Note: the PDK is modified. The flow below ran on IHP SG13G2 with a modified .lib file, in which the cells' delays, pin capacitances and power were randomly rescaled. The results are therefore not those of the original IHP SG13G2. The other PDK files (.lef, .gds, wire RC) are unchanged.

[src/rtl/ecg_acc_pkg.sv]
// Shared constants and types for the ECG accelerator datapath.
// Used by the output register file, max_pool_pack and the writeback block.
//   DATA_W / WIN_BYTES / PACK : element width, window length, lanes per word
//   P_LEN_*                   : the legal pooling window lengths
//   lane_mask_t               : one valid bit per packed lane
package ecg_acc_pkg;

  localparam int unsigned DATA_W    = 8;
  localparam int unsigned WIN_BYTES = 7;
  localparam int unsigned PACK      = 4;

  localparam logic [2:0] P_LEN_2 = 3'd2;
  localparam logic [2:0] P_LEN_4 = 3'd4;
  localparam logic [2:0] P_LEN_5 = 3'd5;
  localparam logic [2:0] P_LEN_7 = 3'd7;

  typedef logic [PACK-1:0] lane_mask_t;

  function automatic logic p_is_legal(input logic [2:0] p);
    return (p == P_LEN_2) || (p == P_LEN_4) || (p == P_LEN_5) || (p == P_LEN_7);
  endfunction

endpackage

[src/rtl/max_pool_pack_pk_fifo.sv]
// pk_fifo: synchronous show-ahead FIFO.
//   clk/rst          : clock, synchronous active-high reset
//   i_push / i_data  : write strobe and word
//   i_pop            : pop the head (ignored when empty)
//   o_data           : head word, all zeros while empty
//   o_full / o_empty : occupancy flags
// A push while full is accepted only when a pop happens in the same cycle.
module pk_fifo #(
  parameter int unsigned WIDTH = 37,
  parameter int unsigned DEPTH = 4
) (
  input  logic             clk,
  input  logic             rst,
  input  logic             i_push,
  input  logic [WIDTH-1:0] i_data,
  input  logic             i_pop,
  output logic [WIDTH-1:0] o_data,
  output logic             o_full,
  output logic             o_empty
);

  localparam int unsigned AW = $clog2(DEPTH);

  logic [WIDTH-1:0] r_mem [DEPTH];
  logic [AW:0]      r_wr_ptr;
  logic [AW:0]      r_rd_ptr;
  logic             w_pop_ok;
  logic             w_push_ok;

  assign o_empty   = (r_wr_ptr == r_rd_ptr);
  assign o_full    = (r_wr_ptr[AW-1:0] == r_rd_ptr[AW-1:0]) && (r_wr_ptr[AW] != r_rd_ptr[AW]);
  assign w_pop_ok  = i_pop && !o_empty;
  // When full, the slot being written is the one being popped this cycle.
  assign w_push_ok = i_push && (!o_full || w_pop_ok);
  assign o_data    = o_empty ? '0 : r_mem[r_rd_ptr[AW-1:0]];

  always_ff @(posedge clk) begin
    if (rst) begin
      r_wr_ptr <= '0;
      r_rd_ptr <= '0;
    end else begin
      if (w_push_ok) begin
        r_mem[r_wr_ptr[AW-1:0]] <= i_data;
        r_wr_ptr                <= r_wr_ptr + 1'b1;
      end
      if (w_pop_ok) r_rd_ptr <= r_rd_ptr + 1'b1;
    end
  end

endmodule

[src/rtl/max_pool_pack.sv]
// max_pool_pack: max-pooling (kernel P) over sliding windows, packing four
// pooled bytes per 32-bit word into a show-ahead FIFO drained by valid/ready.
//   clk_cal, rst_cal : clock, synchronous active-high reset
//   pool_p           : window length (2, 4, 5 or 7)
//   win_data/win_vld : window bytes (byte 0 oldest) and strobe
//   layer_end        : end-of-layer pulse, flushes a partial word or a marker
//   pk_data/pk_bmask/pk_last/pk_vld/pk_rdy : packed output handshake
//   ovf_err, cfg_err : sticky overflow / illegal-P flags
// Macro MAX_POOL_RELU_EN: clamp negative pooled values to zero.
module max_pool_pack
  import ecg_acc_pkg::*;
#(
  parameter int unsigned FIFO_DEPTH = 4
) (
  input  logic        clk_cal,
  input  logic        rst_cal,
  input  logic [2:0]  pool_p,
  input  logic [55:0] win_data,
  input  logic        win_vld,
  input  logic        layer_end,
  output logic [31:0] pk_data,
  output logic [3:0]  pk_bmask,
  output logic        pk_last,
  output logic        pk_vld,
  input  logic        pk_rdy,
  output logic        ovf_err,
  output logic        cfg_err
);

  localparam int unsigned WORD_W = 32 + PACK + 1;

  function automatic logic signed [DATA_W-1:0] win_max(input logic [55:0] win,
                                                       input logic [2:0]  p);
    logic signed [DATA_W-1:0] m;
    logic signed [DATA_W-1:0] b;
    m = win[DATA_W-1:0];
    for (int unsigned i = 1; i < WIN_BYTES; i++) begin
      b = win[i*DATA_W +: DATA_W];
      if ((i < {29'd0, p}) && (b > m)) m = b;
    end
    return m;
  endfunction

  // Input capture
  logic [2:0]  r_p_in;
  logic [55:0] r_win;
  logic        r_win_vld;
  logic        r_end_in;

  // Reduce stage
  logic signed [DATA_W-1:0] w_max;
  logic signed [DATA_W-1:0] w_max_out;
  logic signed [DATA_W-1:0] r_max_q;
  logic                     r_max_v;
  logic                     r_end_q;
  logic                     r_cfg_err;

  // Pack stage
  logic [1:0]        r_lane_cnt;
  logic [31:0]       r_acc;
  logic [31:0]       w_word;
  logic [2:0]        w_fill;
  lane_mask_t        w_mask;
  logic              w_push;
  logic [WORD_W-1:0] w_head;
  logic              w_fifo_full;
  logic              w_fifo_empty;
  logic              r_ovf_err;

  assign w_max = win_max(r_win, r_p_in);
`ifdef MAX_POOL_RELU_EN
  assign w_max_out = w_max[DATA_W-1] ? '0 : w_max;
`else
  assign w_max_out = w_max;
`endif

  always_ff @(posedge clk_cal) begin
    if (rst_cal) begin
      r_p_in    <= '0;
      r_win     <= '0;
      r_win_vld <= 1'b0;
      r_end_in  <= 1'b0;
      r_max_q   <= '0;
      r_max_v   <= 1'b0;
      r_end_q   <= 1'b0;
      r_cfg_err <= 1'b0;
    end else begin
      r_p_in    <= pool_p;
      r_win     <= win_data;
      r_win_vld <= win_vld;
      r_end_in  <= layer_end;
      r_max_q   <= w_max_out;
      r_max_v   <= r_win_vld && p_is_legal(r_p_in);
      r_end_q   <= r_end_in;
      if (r_win_vld && !p_is_legal(r_p_in)) r_cfg_err <= 1'b1;
    end
  end

  // Accumulator with this cycle's byte merged in; lanes not yet written stay
  // zero because the accumulator is cleared on every push.
  always_comb begin
    w_word = r_acc;
    if (r_max_v) w_word[{r_lane_cnt, 3'b000} +: 8] = r_max_q;
  end

  assign w_fill = {1'b0, r_lane_cnt} + {2'b00, r_max_v};
  // A full word and a flush in the same cycle collapse into one push with last=1.
  assign w_push = (w_fill == 3'd4) || r_end_q;

  always_comb begin
    case (w_fill)
      3'd0:    w_mask = 4'b0000;
      3'd1:    w_mask = 4'b0001;
      3'd2:    w_mask = 4'b0011;
      3'd3:    w_mask = 4'b0111;
      default: w_mask = 4'b1111;
    endcase
  end

  always_ff @(posedge clk_cal) begin
    if (rst_cal) begin
      r_lane_cnt <= '0;
      r_acc      <= '0;
      r_ovf_err  <= 1'b0;
    end else begin
      if (w_push) begin
        r_lane_cnt <= '0;
        r_acc      <= '0;
      end else if (r_max_v) begin
        r_lane_cnt <= r_lane_cnt + 1'b1;
        r_acc      <= w_word;
      end
      if (w_push && w_fifo_full && !pk_rdy) r_ovf_err <= 1'b1;
    end
  end

  pk_fifo #(
    .WIDTH (WORD_W),
    .DEPTH (FIFO_DEPTH)
  ) u_fifo (
    .clk     (clk_cal),
    .rst     (rst_cal),
    .i_push  (w_push),
    .i_data  ({w_word, w_mask, r_end_q}),
    .i_pop   (pk_rdy),
    .o_data  (w_head),
    .o_full  (w_fifo_full),
    .o_empty (w_fifo_empty)
  );

  assign pk_data  = w_head[WORD_W-1 -: 32];
  assign pk_bmask = w_head[PACK:1];
  assign pk_last  = w_head[0];
  assign pk_vld   = !w_fifo_empty;
  assign ovf_err  = r_ovf_err;
  assign cfg_err  = r_cfg_err;

endmodule

[config.mk]
export PLATFORM = ihp-sg13g2
export DESIGN_NAME = max_pool_pack
export DESIGN_NICKNAME = d
export VERILOG_FILES = /design/src/rtl/ecg_acc_pkg.sv /design/src/rtl/max_pool_pack_pk_fifo.sv /design/src/rtl/max_pool_pack.sv
export SDC_FILE = /design/constraint.sdc
export NUM_CORES = 1
export LEC_CHECK = 0
export BUFFER_PORTS_ARGS = -buffer_cell sg13g2_buf_2
export CORE_MARGIN = 35
export CORE_UTILIZATION = 40
export DETAILED_ROUTE_END_ITERATION = 8
export GPL_TIMING_DRIVEN = 1
export LIB_FILES = /design/modified/sg13g2_stdcell_typ_1p20V_25C.lib
export PLACE_DENSITY = 0.58
export SLEW_MARGIN = 10
export SYNTH_ARGS = -nofsm -noshare
export SYNTH_HDL_FRONTEND = slang
export SYNTH_SLANG_ARGS = --single-unit
export TNS_END_PERCENT = 20
[constraint.sdc]
create_clock -name clk_cal -period 6.7 [get_ports clk_cal]
set_input_delay 0.67 -clock clk_cal [delete_from_list [all_inputs] [get_ports clk_cal]]
set_output_delay 0.67 -clock clk_cal [all_outputs]
set_load 0.005 [all_outputs]
[ihp-sg13g2_excerpts/config.mk]
# Excerpt of ihp-sg13g2/config.mk
# The design's config.mk overrides what is set with ?=.
export DONT_USE_CELLS += \
sg13g2_lgcp_1 \
sg13g2_sighold \
sg13g2_slgcp_1 \
sg13g2_dfrbp_2
export IO_PLACER_V ?= Metal2
export IO_PLACER_H ?= Metal3
export CORE_MARGIN ?= 17.5
export PLACE_DENSITY ?= 0.65
export MIN_ROUTING_LAYER    ?= Metal2
export MAX_ROUTING_LAYER    ?= Metal5
[ihp-sg13g2_excerpts/tech.lef]
# Excerpt of ihp-sg13g2/lef/sg13g2_tech.lef
LAYER Metal2
  TYPE ROUTING ;
  DIRECTION VERTICAL ;
  PITCH 0.48 ;
  WIDTH 0.20 ;
END Metal2
LAYER Metal3
  TYPE ROUTING ;
  DIRECTION HORIZONTAL ;
  PITCH 0.42 ;
  WIDTH 0.20 ;
END Metal3
LAYER Metal4
  TYPE ROUTING ;
  DIRECTION VERTICAL ;
  PITCH 0.48 ;
  WIDTH 0.20 ;
END Metal4
LAYER Metal5
  TYPE ROUTING ;
  DIRECTION HORIZONTAL ;
  PITCH 0.42 ;
  WIDTH 0.20 ;
END Metal5
# Excerpt of ihp-sg13g2/lef/sg13g2_stdcell.lef
SITE CoreSite
  CLASS CORE ;
  SIZE 0.48 BY 3.78 ;
END CoreSite
[ihp-sg13g2_excerpts/setRC.tcl]
# Excerpt of ihp-sg13g2/setRC.tcl
# Resistance in kohm and capacitance in pF, per um of wire. Final timing uses extracted values instead.
set_layer_rc -layer Metal2 -resistance 2.53519E-03 -capacitance 1.69121E-04
set_layer_rc -layer Metal3 -resistance 1.54329E-03 -capacitance 1.82832E-04
set_layer_rc -layer Metal4 -resistance 6.31424E-04 -capacitance 1.66454E-04
set_layer_rc -layer Metal5 -resistance 6.84051E-04 -capacitance 8.57431E-05
set_wire_rc -signal -resistance 2.07259E-03 -capacitance 1.73072E-04
set_wire_rc -clock -resistance 2.48603E-03 -capacitance 1.44812E-04
[ihp-sg13g2_excerpts/modified/cells.lib]
/* Modified .lib (not the original IHP SG13G2 values) */
/* Excerpt of the modified library that the flow read. Cells: for some kinds of gate, the type with
   the most instances after synthesis. Some cells of the worst setup path after synthesis are
   included. Delay tables are given for some arcs of that path, cut to the rows and columns near its
   slews and loads. Of an arc's conditions, only those that set its delay on the path are kept. The
   other tables are samples, cut to their first index points. Other cells, attributes and tables are
   omitted. */
/* /design/modified/sg13g2_stdcell_typ_1p20V_25C.lib (modified) */
library (sg13g2_stdcell_typ_1p20V_25C) {
  delay_model : table_lookup;
  capacitive_load_unit (1,pf);
  leakage_power_unit : "1pW";
  time_unit : "1ns";
  voltage_unit : "1V";
  input_threshold_pct_fall : 50;
  input_threshold_pct_rise : 50;
  nom_voltage : 1.2;
  output_threshold_pct_fall : 50;
  output_threshold_pct_rise : 50;
  slew_lower_threshold_pct_fall : 20;
  slew_lower_threshold_pct_rise : 20;
  slew_upper_threshold_pct_fall : 80;
  slew_upper_threshold_pct_rise : 80;
  power_lut_template (POWER_7x7ds1) {
    variable_1 : input_transition_time;
    variable_2 : total_output_net_capacitance;
  }
  lu_table_template (TIMING_DELAY_7x7ds1) {
    variable_1 : input_net_transition;
    variable_2 : total_output_net_capacitance;
  }
  power_lut_template (passive_POWER_7x1ds1) {
    variable_1 : input_transition_time;
  }
  cell (sg13g2_a21oi_1) {
    area : 9.072;
    cell_leakage_power : 153.399;
    pin (Y) {
      direction : "output";
      function : "!((A1*A2)+B1)";
      internal_power () {
        related_pin : "B1";
        rise_power (POWER_7x7ds1) {
          index_1 ("0.0186, 0.0966, 0.174");
          index_2 ("0.001, 0.0234, 0.039");
          values ( \
            "0.00288826, 0.00346453, 0.00341137", \
            "0.00281171, 0.00314401, 0.00320587", \
            "0.00301004, 0.00304542, 0.00312206" \
          );
        }
      }
    }
    pin (A1) {
      direction : "input";
      capacitance : 0.0036167;
    }
    pin (A2) {
      direction : "input";
      capacitance : 0.00365939;
    }
    pin (B1) {
      direction : "input";
      capacitance : 0.00345395;
    }
  }
  cell (sg13g2_a221oi_1) {
    area : 14.5152;
    pin (Y) {
      direction : "output";
      function : "!((A1*A2)+(B1*B2)+C1)";
      timing () {
        related_pin : "B1";
        timing_sense : negative_unate;
        timing_type : combinational;
        when : "(A1 * !A2 * B2 * !C1)";
        cell_rise (TIMING_DELAY_7x7ds1) {
          index_1 ("0.0186, 0.0966");
          index_2 ("0.001, 0.0234");
          values ( \
            "0.126929, 0.393989", \
            "0.1624, 0.433514" \
          );
        }
      }
    }
    pin (A1) {
      direction : "input";
      capacitance : 0.00355986;
    }
    pin (A2) {
      direction : "input";
      capacitance : 0.00360296;
    }
    pin (B1) {
      direction : "input";
      capacitance : 0.00350944;
    }
    pin (B2) {
      direction : "input";
      capacitance : 0.00362471;
    }
    pin (C1) {
      direction : "input";
      capacitance : 0.00342708;
    }
  }
  cell (sg13g2_and2_1) {
    area : 9.072;
    cell_leakage_power : 268.34;
    pin (X) {
      direction : "output";
      function : "(A*B)";
      timing () {
        related_pin : "A";
        timing_sense : positive_unate;
        timing_type : combinational;
        cell_rise (TIMING_DELAY_7x7ds1) {
          index_1 ("0.0186, 0.0966, 0.174");
          index_2 ("0.001, 0.0234, 0.039");
          values ( \
            "0.0676235, 0.137784, 0.182361", \
            "0.100457, 0.17161, 0.216109", \
            "0.122003, 0.193999, 0.238729" \
          );
        }
      }
    }
    pin (A) {
      direction : "input";
      capacitance : 0.00236458;
    }
    pin (B) {
      direction : "input";
      capacitance : 0.00235859;
    }
  }
  cell (sg13g2_buf_1) {
    area : 7.2576;
    cell_leakage_power : 173.198;
    pin (X) {
      direction : "output";
      function : "A";
    }
    pin (A) {
      direction : "input";
      capacitance : 0.00219549;
    }
  }
  cell (sg13g2_buf_4) {
    area : 14.5152;
    pin (X) {
      direction : "output";
      function : "A";
      timing () {
        related_pin : "A";
        timing_sense : positive_unate;
        timing_type : combinational;
        cell_fall (TIMING_DELAY_7x7ds1) {
          index_1 ("0.0186, 0.0966, 0.174");
          index_2 ("0.001, 0.0936");
          values ( \
            "0.0736846, 0.149442", \
            "0.117817, 0.194765", \
            "0.14694, 0.226349" \
          );
        }
      }
    }
    pin (A) {
      direction : "input";
      capacitance : 0.00359109;
    }
  }
  cell (sg13g2_dfrbpq_1) {
    area : 48.9888;
    cell_leakage_power : 1378.39;
    pin (Q) {
      direction : "output";
      function : "IQ";
      timing () {
        related_pin : "CLK";
        timing_sense : non_unate;
        timing_type : rising_edge;
        cell_rise (TIMING_DELAY_7x7ds1) {
          index_1 ("0.0186, 0.0966");
          index_2 ("0.001, 0.0234");
          values ( \
            "0.15006, 0.212694", \
            "0.186128, 0.249314" \
          );
        }
      }
    }
    pin (CLK) {
      direction : "input";
      capacitance : 0.00321283;
      internal_power () {
        rise_power (passive_POWER_7x1ds1) {
          index_1 ("0.0186, 0.0966");
          values ( \
            "0.0122619, 0.0118332" \
          );
        }
      }
    }
    pin (D) {
      direction : "input";
      capacitance : 0.00164676;
    }
    pin (RESET_B) {
      direction : "input";
      capacitance : 0.00590053;
    }
    ff (IQ,IQN) {
      clear : "RESET_B'";
      clocked_on : "CLK";
      next_state : "D";
    }
  }
  cell (sg13g2_inv_1) {
    area : 5.4432;
    cell_leakage_power : 135.457;
    pin (Y) {
      direction : "output";
      function : "!(A)";
      timing () {
        related_pin : "A";
        timing_sense : negative_unate;
        timing_type : combinational;
        cell_rise (TIMING_DELAY_7x7ds1) {
          index_1 ("0.0186, 0.0966");
          index_2 ("0.001, 0.0234");
          values ( \
            "0.0185082, 0.0764072", \
            "0.0358501, 0.114641" \
          );
        }
      }
    }
    pin (A) {
      direction : "input";
      capacitance : 0.00243733;
    }
  }
  cell (sg13g2_mux2_1) {
    area : 18.144;
    cell_leakage_power : 367.045;
    pin (X) {
      direction : "output";
      function : "(!S*A0)+(S*A1)";
      timing () {
        related_pin : "A0";
        timing_sense : positive_unate;
        timing_type : combinational;
        cell_rise (TIMING_DELAY_7x7ds1) {
          index_1 ("0.0186, 0.0966, 0.174");
          index_2 ("0.001, 0.0234");
          values ( \
            "0.06221, 0.117818", \
            "0.0901744, 0.146045", \
            "0.109204, 0.165778" \
          );
        }
      }
    }
    pin (A0) {
      direction : "input";
      capacitance : 0.00280836;
    }
    pin (A1) {
      direction : "input";
      capacitance : 0.00291346;
    }
    pin (S) {
      direction : "input";
      capacitance : 0.00510081;
    }
  }
  cell (sg13g2_nand2_1) {
    area : 7.2576;
    cell_leakage_power : 143.805;
    pin (Y) {
      direction : "output";
      function : "!(A*B)";
    }
    pin (A) {
      direction : "input";
      capacitance : 0.00303023;
    }
    pin (B) {
      direction : "input";
      capacitance : 0.00312703;
    }
  }
  cell (sg13g2_nand4_1) {
    area : 10.8864;
    pin (Y) {
      direction : "output";
      function : "!(A*B*C*D)";
      timing () {
        related_pin : "D";
        timing_sense : negative_unate;
        timing_type : combinational;
        cell_fall (TIMING_DELAY_7x7ds1) {
          index_1 ("0.0966, 0.174");
          index_2 ("0.001, 0.0234, 0.039");
          values ( \
            "0.140344, 0.374081, 0.532635", \
            "0.163185, 0.404332, 0.56358" \
          );
        }
      }
    }
    pin (A) {
      direction : "input";
      capacitance : 0.00301458;
    }
    pin (B) {
      direction : "input";
      capacitance : 0.00316086;
    }
    pin (C) {
      direction : "input";
      capacitance : 0.00318052;
    }
    pin (D) {
      direction : "input";
      capacitance : 0.00314931;
    }
  }
  cell (sg13g2_nor2_1) {
    area : 7.2576;
    cell_leakage_power : 121.898;
    pin (Y) {
      direction : "output";
      function : "!(A+B)";
    }
    pin (A) {
      direction : "input";
      capacitance : 0.00273661;
    }
    pin (B) {
      direction : "input";
      capacitance : 0.00262715;
    }
  }
  cell (sg13g2_nor4_1) {
    area : 10.8864;
    pin (Y) {
      direction : "output";
      function : "!(A+B+C+D)";
      timing () {
        related_pin : "D";
        timing_sense : negative_unate;
        timing_type : combinational;
        cell_fall (TIMING_DELAY_7x7ds1) {
          index_1 ("0.0186, 0.0966");
          index_2 ("0.001, 0.0234, 0.039");
          values ( \
            "0.0318165, 0.0959175, 0.139225", \
            "0.0639285, 0.154416, 0.201136" \
          );
        }
      }
    }
    pin (A) {
      direction : "input";
      capacitance : 0.00268807;
    }
    pin (B) {
      direction : "input";
      capacitance : 0.0027027;
    }
    pin (C) {
      direction : "input";
      capacitance : 0.0026751;
    }
    pin (D) {
      direction : "input";
      capacitance : 0.00254933;
    }
  }
  cell (sg13g2_o21ai_1) {
    area : 9.072;
    cell_leakage_power : 348.26;
    pin (Y) {
      direction : "output";
      function : "!((A1+A2)*B1)";
      timing () {
        related_pin : "A1";
        timing_sense : negative_unate;
        timing_type : combinational;
        cell_rise (TIMING_DELAY_7x7ds1) {
          index_1 ("0.0966, 0.174");
          index_2 ("0.001, 0.0234, 0.039");
          values ( \
            "0.120139, 0.3226, 0.458227", \
            "0.143494, 0.357544, 0.493667" \
          );
        }
      }
      internal_power () {
        related_pin : "B1";
        rise_power (POWER_7x7ds1) {
          index_1 ("0.0186, 0.0966");
          index_2 ("0.001, 0.0234, 0.039");
          values ( \
            "0.00136365, 0.00177718, 0.00177104", \
            "0.00124016, 0.00158713, 0.0016185" \
          );
        }
      }
    }
    pin (A1) {
      direction : "input";
      capacitance : 0.0030344;
    }
    pin (A2) {
      direction : "input";
      capacitance : 0.00300654;
    }
    pin (B1) {
      direction : "input";
      capacitance : 0.00288867;
    }
  }
  cell (sg13g2_or3_1) {
    area : 12.7008;
    cell_leakage_power : 202.392;
    pin (X) {
      direction : "output";
      function : "(A+B+C)";
    }
    pin (A) {
      direction : "input";
      capacitance : 0.00262017;
    }
    pin (B) {
      direction : "input";
      capacitance : 0.00255291;
    }
    pin (C) {
      direction : "input";
      capacitance : 0.00242711;
    }
  }
  cell (sg13g2_or4_1) {
    area : 14.5152;
    pin (X) {
      direction : "output";
      function : "(A+B+C+D)";
      timing () {
        related_pin : "C";
        timing_sense : positive_unate;
        timing_type : combinational;
        cell_rise (TIMING_DELAY_7x7ds1) {
          index_1 ("0.174, 0.3294, 0.6408");
          index_2 ("0.001, 0.0234");
          values ( \
            "0.118637, 0.182121", \
            "0.153313, 0.219473", \
            "0.200741, 0.273878" \
          );
        }
      }
    }
    pin (A) {
      direction : "input";
      capacitance : 0.00261373;
    }
    pin (B) {
      direction : "input";
      capacitance : 0.00252212;
    }
    pin (C) {
      direction : "input";
      capacitance : 0.00248903;
    }
    pin (D) {
      direction : "input";
      capacitance : 0.00240611;
    }
  }
  cell (sg13g2_tiehi) {
    area : 7.2576;
    cell_leakage_power : 74.3246;
    pin (L_HI) {
      direction : "output";
      function : "1";
    }
  }
  cell (sg13g2_xnor2_1) {
    area : 14.5152;
    cell_leakage_power : 461.598;
    pin (Y) {
      direction : "output";
      function : "!(A^B)";
      timing () {
        related_pin : "A";
        timing_sense : non_unate;
        timing_type : combinational;
        cell_rise (TIMING_DELAY_7x7ds1) {
          index_1 ("0.0186, 0.0966, 0.174");
          index_2 ("0.001, 0.0234");
          values ( \
            "0.0500444, 0.171502", \
            "0.0753828, 0.201096", \
            "0.0911234, 0.226658" \
          );
        }
      }
    }
    pin (A) {
      direction : "input";
      capacitance : 0.0053407;
    }
    pin (B) {
      direction : "input";
      capacitance : 0.00483389;
    }
  }
}
(results with the modified .lib)
* Use of the excerpt's cells after synthesis
Instances and area:
- dfrbpq_1 | count 263, total area 12884.1 µm²
- a21oi_1 | count 151, total area 1369.9 µm²
- nor2_1 | count 150, total area 1088.6 µm²
- nand2_1 | count 125, total area 907.2 µm²
- o21ai_1 | count 123, total area 1115.9 µm²
- buf_1 | count 94, total area 682.2 µm²
- and2_1 | count 76, total area 689.5 µm²
- inv_1 | count 48, total area 261.3 µm²
- mux2_1 | count 43, total area 780.2 µm²
- nand4_1 | count 18, total area 196.0 µm²
- nor4_1 | count 13, total area 141.5 µm²
- a221oi_1 | count 12, total area 174.2 µm²
- xnor2_1 | count 12, total area 174.2 µm²
- buf_4 | count 8, total area 116.1 µm²
- or3_1 | count 7, total area 88.9 µm²
- or4_1 | count 5, total area 72.6 µm²
- tiehi | count 1, total area 7.3 µm²
- types not in the excerpt (23) | count 332, total area 4613.1 µm²
- all cells | count 1481, total area 25362.6 µm²

* Cell delays on the worst setup path before layout
OpenSTA, ideal clock, no wires.
Launch: path kind register to register, clock arrival at the launching flip-flop 0.0000 ns
Arc by arc:
- dfrbpq_1 | timing arc CLK -> Q, edge in and out rise -> rise, input transition 0.0000 ns, load capacitance 0.0084 pF, arc delay 0.1622 ns, output arrival 0.1622 ns
- buf_8 | timing arc A -> X, edge in and out rise -> rise, input transition 0.0439 ns, load capacitance 0.0198 pF, arc delay 0.0891 ns, output arrival 0.2514 ns
- nand2b_1 | timing arc A_N -> Y, edge in and out rise -> rise, input transition 0.0290 ns, load capacitance 0.0033 pF, arc delay 0.0815 ns, output arrival 0.3329 ns
- nand3_1 | timing arc B -> Y, edge in and out rise -> fall, input transition 0.0394 ns, load capacitance 0.0125 pF, arc delay 0.1691 ns, output arrival 0.5020 ns
- nor3_1 | timing arc C -> Y, edge in and out fall -> rise, input transition 0.1641 ns, load capacitance 0.0037 pF, arc delay 0.1502 ns, output arrival 0.6521 ns
- a221oi_1 | timing arc A2 -> Y, edge in and out rise -> fall, input transition 0.1343 ns, load capacitance 0.0034 pF, arc delay 0.1487 ns, output arrival 0.8008 ns
- buf_4 | timing arc A -> X, edge in and out fall -> fall, input transition 0.1064 ns, load capacitance 0.0335 pF, arc delay 0.1486 ns, output arrival 0.9494 ns
- a22oi_1 | timing arc B2 -> Y, edge in and out fall -> rise, input transition 0.0502 ns, load capacitance 0.0160 pF, arc delay 0.2003 ns, output arrival 1.1498 ns
- or4_1 | timing arc C -> X, edge in and out rise -> rise, input transition 0.2309 ns, load capacitance 0.0066 pF, arc delay 0.1474 ns, output arrival 1.2971 ns
- nand3_1 | timing arc B -> Y, edge in and out rise -> fall, input transition 0.0407 ns, load capacitance 0.0034 pF, arc delay 0.0976 ns, output arrival 1.3947 ns
- buf_4 | timing arc A -> X, edge in and out fall -> fall, input transition 0.0794 ns, load capacitance 0.0159 pF, arc delay 0.1204 ns, output arrival 1.5152 ns
- a221oi_1 | timing arc B1 -> Y, edge in and out fall -> rise, input transition 0.0345 ns, load capacitance 0.0186 pF, arc delay 0.3441 ns, output arrival 1.8592 ns
- [9 not listed]
- nand4_1 | timing arc A -> Y, edge in and out rise -> fall, input transition 0.0242 ns, load capacitance 0.0120 pF, arc delay 0.1904 ns, output arrival 3.5404 ns
- a21oi_2 | timing arc B1 -> Y, edge in and out fall -> rise, input transition 0.2193 ns, load capacitance 0.0104 pF, arc delay 0.1638 ns, output arrival 3.7042 ns
- a21o_2 | timing arc A1 -> X, edge in and out rise -> rise, input transition 0.1311 ns, load capacitance 0.0084 pF, arc delay 0.1981 ns, output arrival 3.9024 ns
- buf_8 | timing arc A -> X, edge in and out rise -> rise, input transition 0.0513 ns, load capacitance 0.0220 pF, arc delay 0.0944 ns, output arrival 3.9968 ns
- buf_8 | timing arc A -> X, edge in and out rise -> rise, input transition 0.0307 ns, load capacitance 0.0288 pF, arc delay 0.0857 ns, output arrival 4.0824 ns
- nor4_1 | timing arc D -> Y, edge in and out rise -> fall, input transition 0.0334 ns, load capacitance 0.0052 pF, arc delay 0.0507 ns, output arrival 4.1332 ns
- nor4_2 | timing arc B -> Y, edge in and out fall -> rise, input transition 0.0534 ns, load capacitance 0.0033 pF, arc delay 0.1642 ns, output arrival 4.2974 ns
- nand4_1 | timing arc D -> Y, edge in and out rise -> fall, input transition 0.1189 ns, load capacitance 0.0059 pF, arc delay 0.1986 ns, output arrival 4.4960 ns
- o21ai_1 | timing arc A1 -> Y, edge in and out fall -> rise, input transition 0.1621 ns, load capacitance 0.0037 pF, arc delay 0.1659 ns, output arrival 4.6619 ns
- buf_4 | timing arc A -> X, edge in and out rise -> rise, input transition 0.1148 ns, load capacitance 0.0223 pF, arc delay 0.1620 ns, output arrival 4.8239 ns
- o21ai_1 | timing arc A1 -> Y, edge in and out rise -> fall, input transition 0.0508 ns, load capacitance 0.0036 pF, arc delay 0.0868 ns, output arrival 4.9107 ns
- a21oi_1 | timing arc A2 -> Y, edge in and out fall -> rise, input transition 0.0629 ns, load capacitance 0.0016 pF, arc delay 0.0994 ns, output arrival 5.0101 ns
End of the path: data arrival time 5.0101 ns, data required time 6.5712 ns, setup slack 1.5611 ns

(results with the modified .lib)
==> run metrics <==
DP Cell Count 1830; Cell Rows 65; final instance area 29900 sq um; hold buffers post-CTS 0; critical path fanouts, max 7; via count 11038; core area 61800 sq um; MaxCap Viol Count 0; Metal4 WL between 900 and 1000 microns; headroom to the max-slew limit between 70 and 80%; RSZ-0062 raised after global routing true; worst r2r src r_win[15]; simple-gate share of the synthesized area between 20% and 30%; net switching power around 0.00080 W; CTS tree built; vias in the first global route 11427; reg2reg path depth 29; Post-CTS Resized 0; count of different cell masters after synthesis 40; Clock transition at path regs approximately 0.030 ns; origin of the worst setup path r_win[15]; PortBufs about 100; initial DRC count roughly 550; complex-gate fraction of the synthesized area approximately an eighth; chip height 322 microns; Final Util between 40% and 50%; non-filler cells, final 1887; worst r2r dst r_max_q[5]; Metal3 wire length roughly 23000 microns; Layout Nets 1945; number of buffers created by CTS 42; fin. max-slew vios 0; internal power about 0.0037 W; Post-Route WL 50200 microns; Worst Hold Class reg2reg; grt total ovfl 0; FMAX 159 MHz; vias per cell between 5 and 6; Setup CP Type reg2reg; CTS root buf buf_8; Post-CTS Repair Setup Buffers 0; Final ANT Viol Nets 0; main flop type after synthesis dfrbpq_1; CP Launch Type flop; H-tree depth 3; I/O pin count about 100; fin crit share between 90% and 100%; Initial Util approximately 41%; Critical Path RT approximately 6.9 ns; Mapped Cells between 1000 and 1500; CP Capture Type flop; Critical Path Max Stage Delay roughly 0.49 ns; mux contribution to synthesized area 8.71%; post-DP HPWL 39800 microns; most used cell, CP buf_1; WL Metal2 about 26000 microns; post-synthesis sequential area ratio 50.8%; Leakage about 3000 nW; ANT cells 0; outcome finished, final reports clean; Clock Latency Late Sink 0.38 ns; Comb pwr share 10.5%; crit path capture r_max_q[5]; clock buffer depth 3; reg2reg setup slack around 0.41 ns; number of hold violations in the final report 0; switching portion of total power about 18%; Placed Area 27800 sq um; setup TNS 0 ns; FILL cells roughly 3600; Worst Skew about 0.017 ns; post-synthesis share of cell area spent on xor and xnor gates 1.03%; commonest cells after routing, fill and taps aside 263 x dfrbpq_1, 263 x tiehi, 151 x a21oi_1; drt first pass iters 4; layout cell share with drive strength beyond 1 roughly a tenth; largest family of logic cells by synthesized area simple AND/OR/NAND/NOR gates; Ys Warns 1; n_taps 0; Mean Syn Cell Area roughly 17 sq um; die width roughly 320 microns; Seq cells post-synth about 260; Slew @ Worst Pin approximately 0.57 ns; Total Power 0.00449 W; die area between 100000 and 150000 sq um; CTS sink cnt 263; slowest CP cell a221oi_1; arrival time at the worst endpoint 6.53 ns; gpl congestion ~0.50; largest net degree at the start of global routing 9; Mapped Area 25400 sq um; worst ir drop on vdd 3.93 mV; area grow syn2layout 18.0%; clock share of power 32.2%; routed len/inst between 20 and 30 microns; Tot GR Track Use 6.26%; Tmin final about 6.3 ns; Flop pwr share a little under three fifths; DRC 0; first-pass GRT wire length between 70000 and 80000 microns; Cell Pwr Density approximately 150 nW/um^2; initial antenna violation count 0; pins over their fanout limit 0; final setup fails 0
-- power by group through the flow --
stage | Combinational, W | Sequential, W | Clock (W)
5_1_grt | 0.000522 | 0.00259 | 0.00153
3_3_place_gp | 0.000463 | 0.00260 | 0
3_5_place_dp | 0.000467 | 0.00260 | 0
2_1_floorplan | 0.000377 | 0.00257 | 0
6_report | 0.000470 | 0.00258 | 0.00145
4_1_cts | 0.000469 | 0.00258 | 0.00147
-- critical path: cells and delay by family, from the launching register on --
kind	cells	cell delay [ns]
flops	1	0.21
simple gates	15	2.98
mux	1	0.20
buf+inv	5	1.00
compound gates	8	1.77
-- how the worst min path moves through the flow --
| stage | start | endpoint | slack (ns) | cells after the start |
|---|---|---|---|---|
| 2_1_floorplan | r_acc[24] | r_acc[24] | 0.25 | 1 |
| 3_3_place_gp | r_acc[29] | r_acc[29] | 0.26 | 1 |
| 3_5_place_dp | r_acc[24] | r_acc[24] | 0.26 | 1 |
| 4_1_cts | r_acc[24] | r_acc[24] | 0.27 | 1 |
| 5_1_grt | r_acc[27] | r_acc[27] | 0.28 | 1 |
| 6_report | r_acc[28] | r_acc[28] | 0.27 | 1 |
-- cell usage after synthesis, types with 13 or more instances --
| library cell | count | area, sq um |
|---|---|---|
| nor2_1 | 150 | 1090 |
| mux2_1 | 43 | 780 |
| mux4_1 | 37 | 1410 |
| o21ai_1 | 123 | 1120 |
| nor3_1 | 14 | 127 |
| nand2b_1 | 36 | 327 |
| nand3_1 | 28 | 254 |
| a22oi_1 | 23 | 250 |
| dfrbpq_1 | 263 | 12900 |
| and2_1 | 76 | 689 |
| a21oi_1 | 151 | 1370 |
| inv_1 | 48 | 261 |
| a21o_1 | 13 | 165 |
| nand2_1 | 125 | 907 |
| nor2b_1 | 109 | 989 |
| nor4_1 | 13 | 142 |
| buf_1 | 94 | 682 |
| nand4_1 | 18 | 196 |
-- cell families after synthesis --
kind of cell,after synthesis
XOR/XNOR,18
buffers and inverters,168
flip-flops,263
AO/OA/AOI/OAI,327
AND/OR/NAND/NOR,623
multiplexers,81
other,1
-- metal layers --
layer	up-vias	track usage, %	share of wire, %
Metal5	-	0	0.016
Metal3	199	10.6	46
Metal1	5857	-	-
Metal2	4980	14.8	52
Metal4	2	0	2.0
-- registers in the layout, indices dropped and copies added, names as in the netlist, named ones only --
signal	flops
r_max_v	1
u_fifo.r_mem	148
r_acc	32
r_p_in	3
r_end_in	1
u_fifo.r_wr_ptr	3
r_win	56
cfg_err	1
r_end_q	1
u_fifo.r_rd_ptr	3
r_win_vld	1
r_lane_cnt	2
ovf_err	1
r_max_q	8
-- per-stage QoR --
stage	setup WS (ns)	hold WS [ns]
2_1_floorplan	1.56	0.251
3_3_place_gp	0.355	0.260
3_5_place_dp	0.143	0.262
4_1_cts	0.122	0.270
5_1_grt	-0.132	0.282
6_report	0.414	0.268
-- layout make-up --
cell class              count  area, sq um  area share [%]
flip-flops and latches    263        12900            43.0
multi-input cells        1049        11100            37.1
clock buffers              50         2040            6.82
tie cells                 263         1910            6.38
repair buffers            213         1740            5.80
inverters                  49          269           0.897
Power figures use the tool's default switching activity.
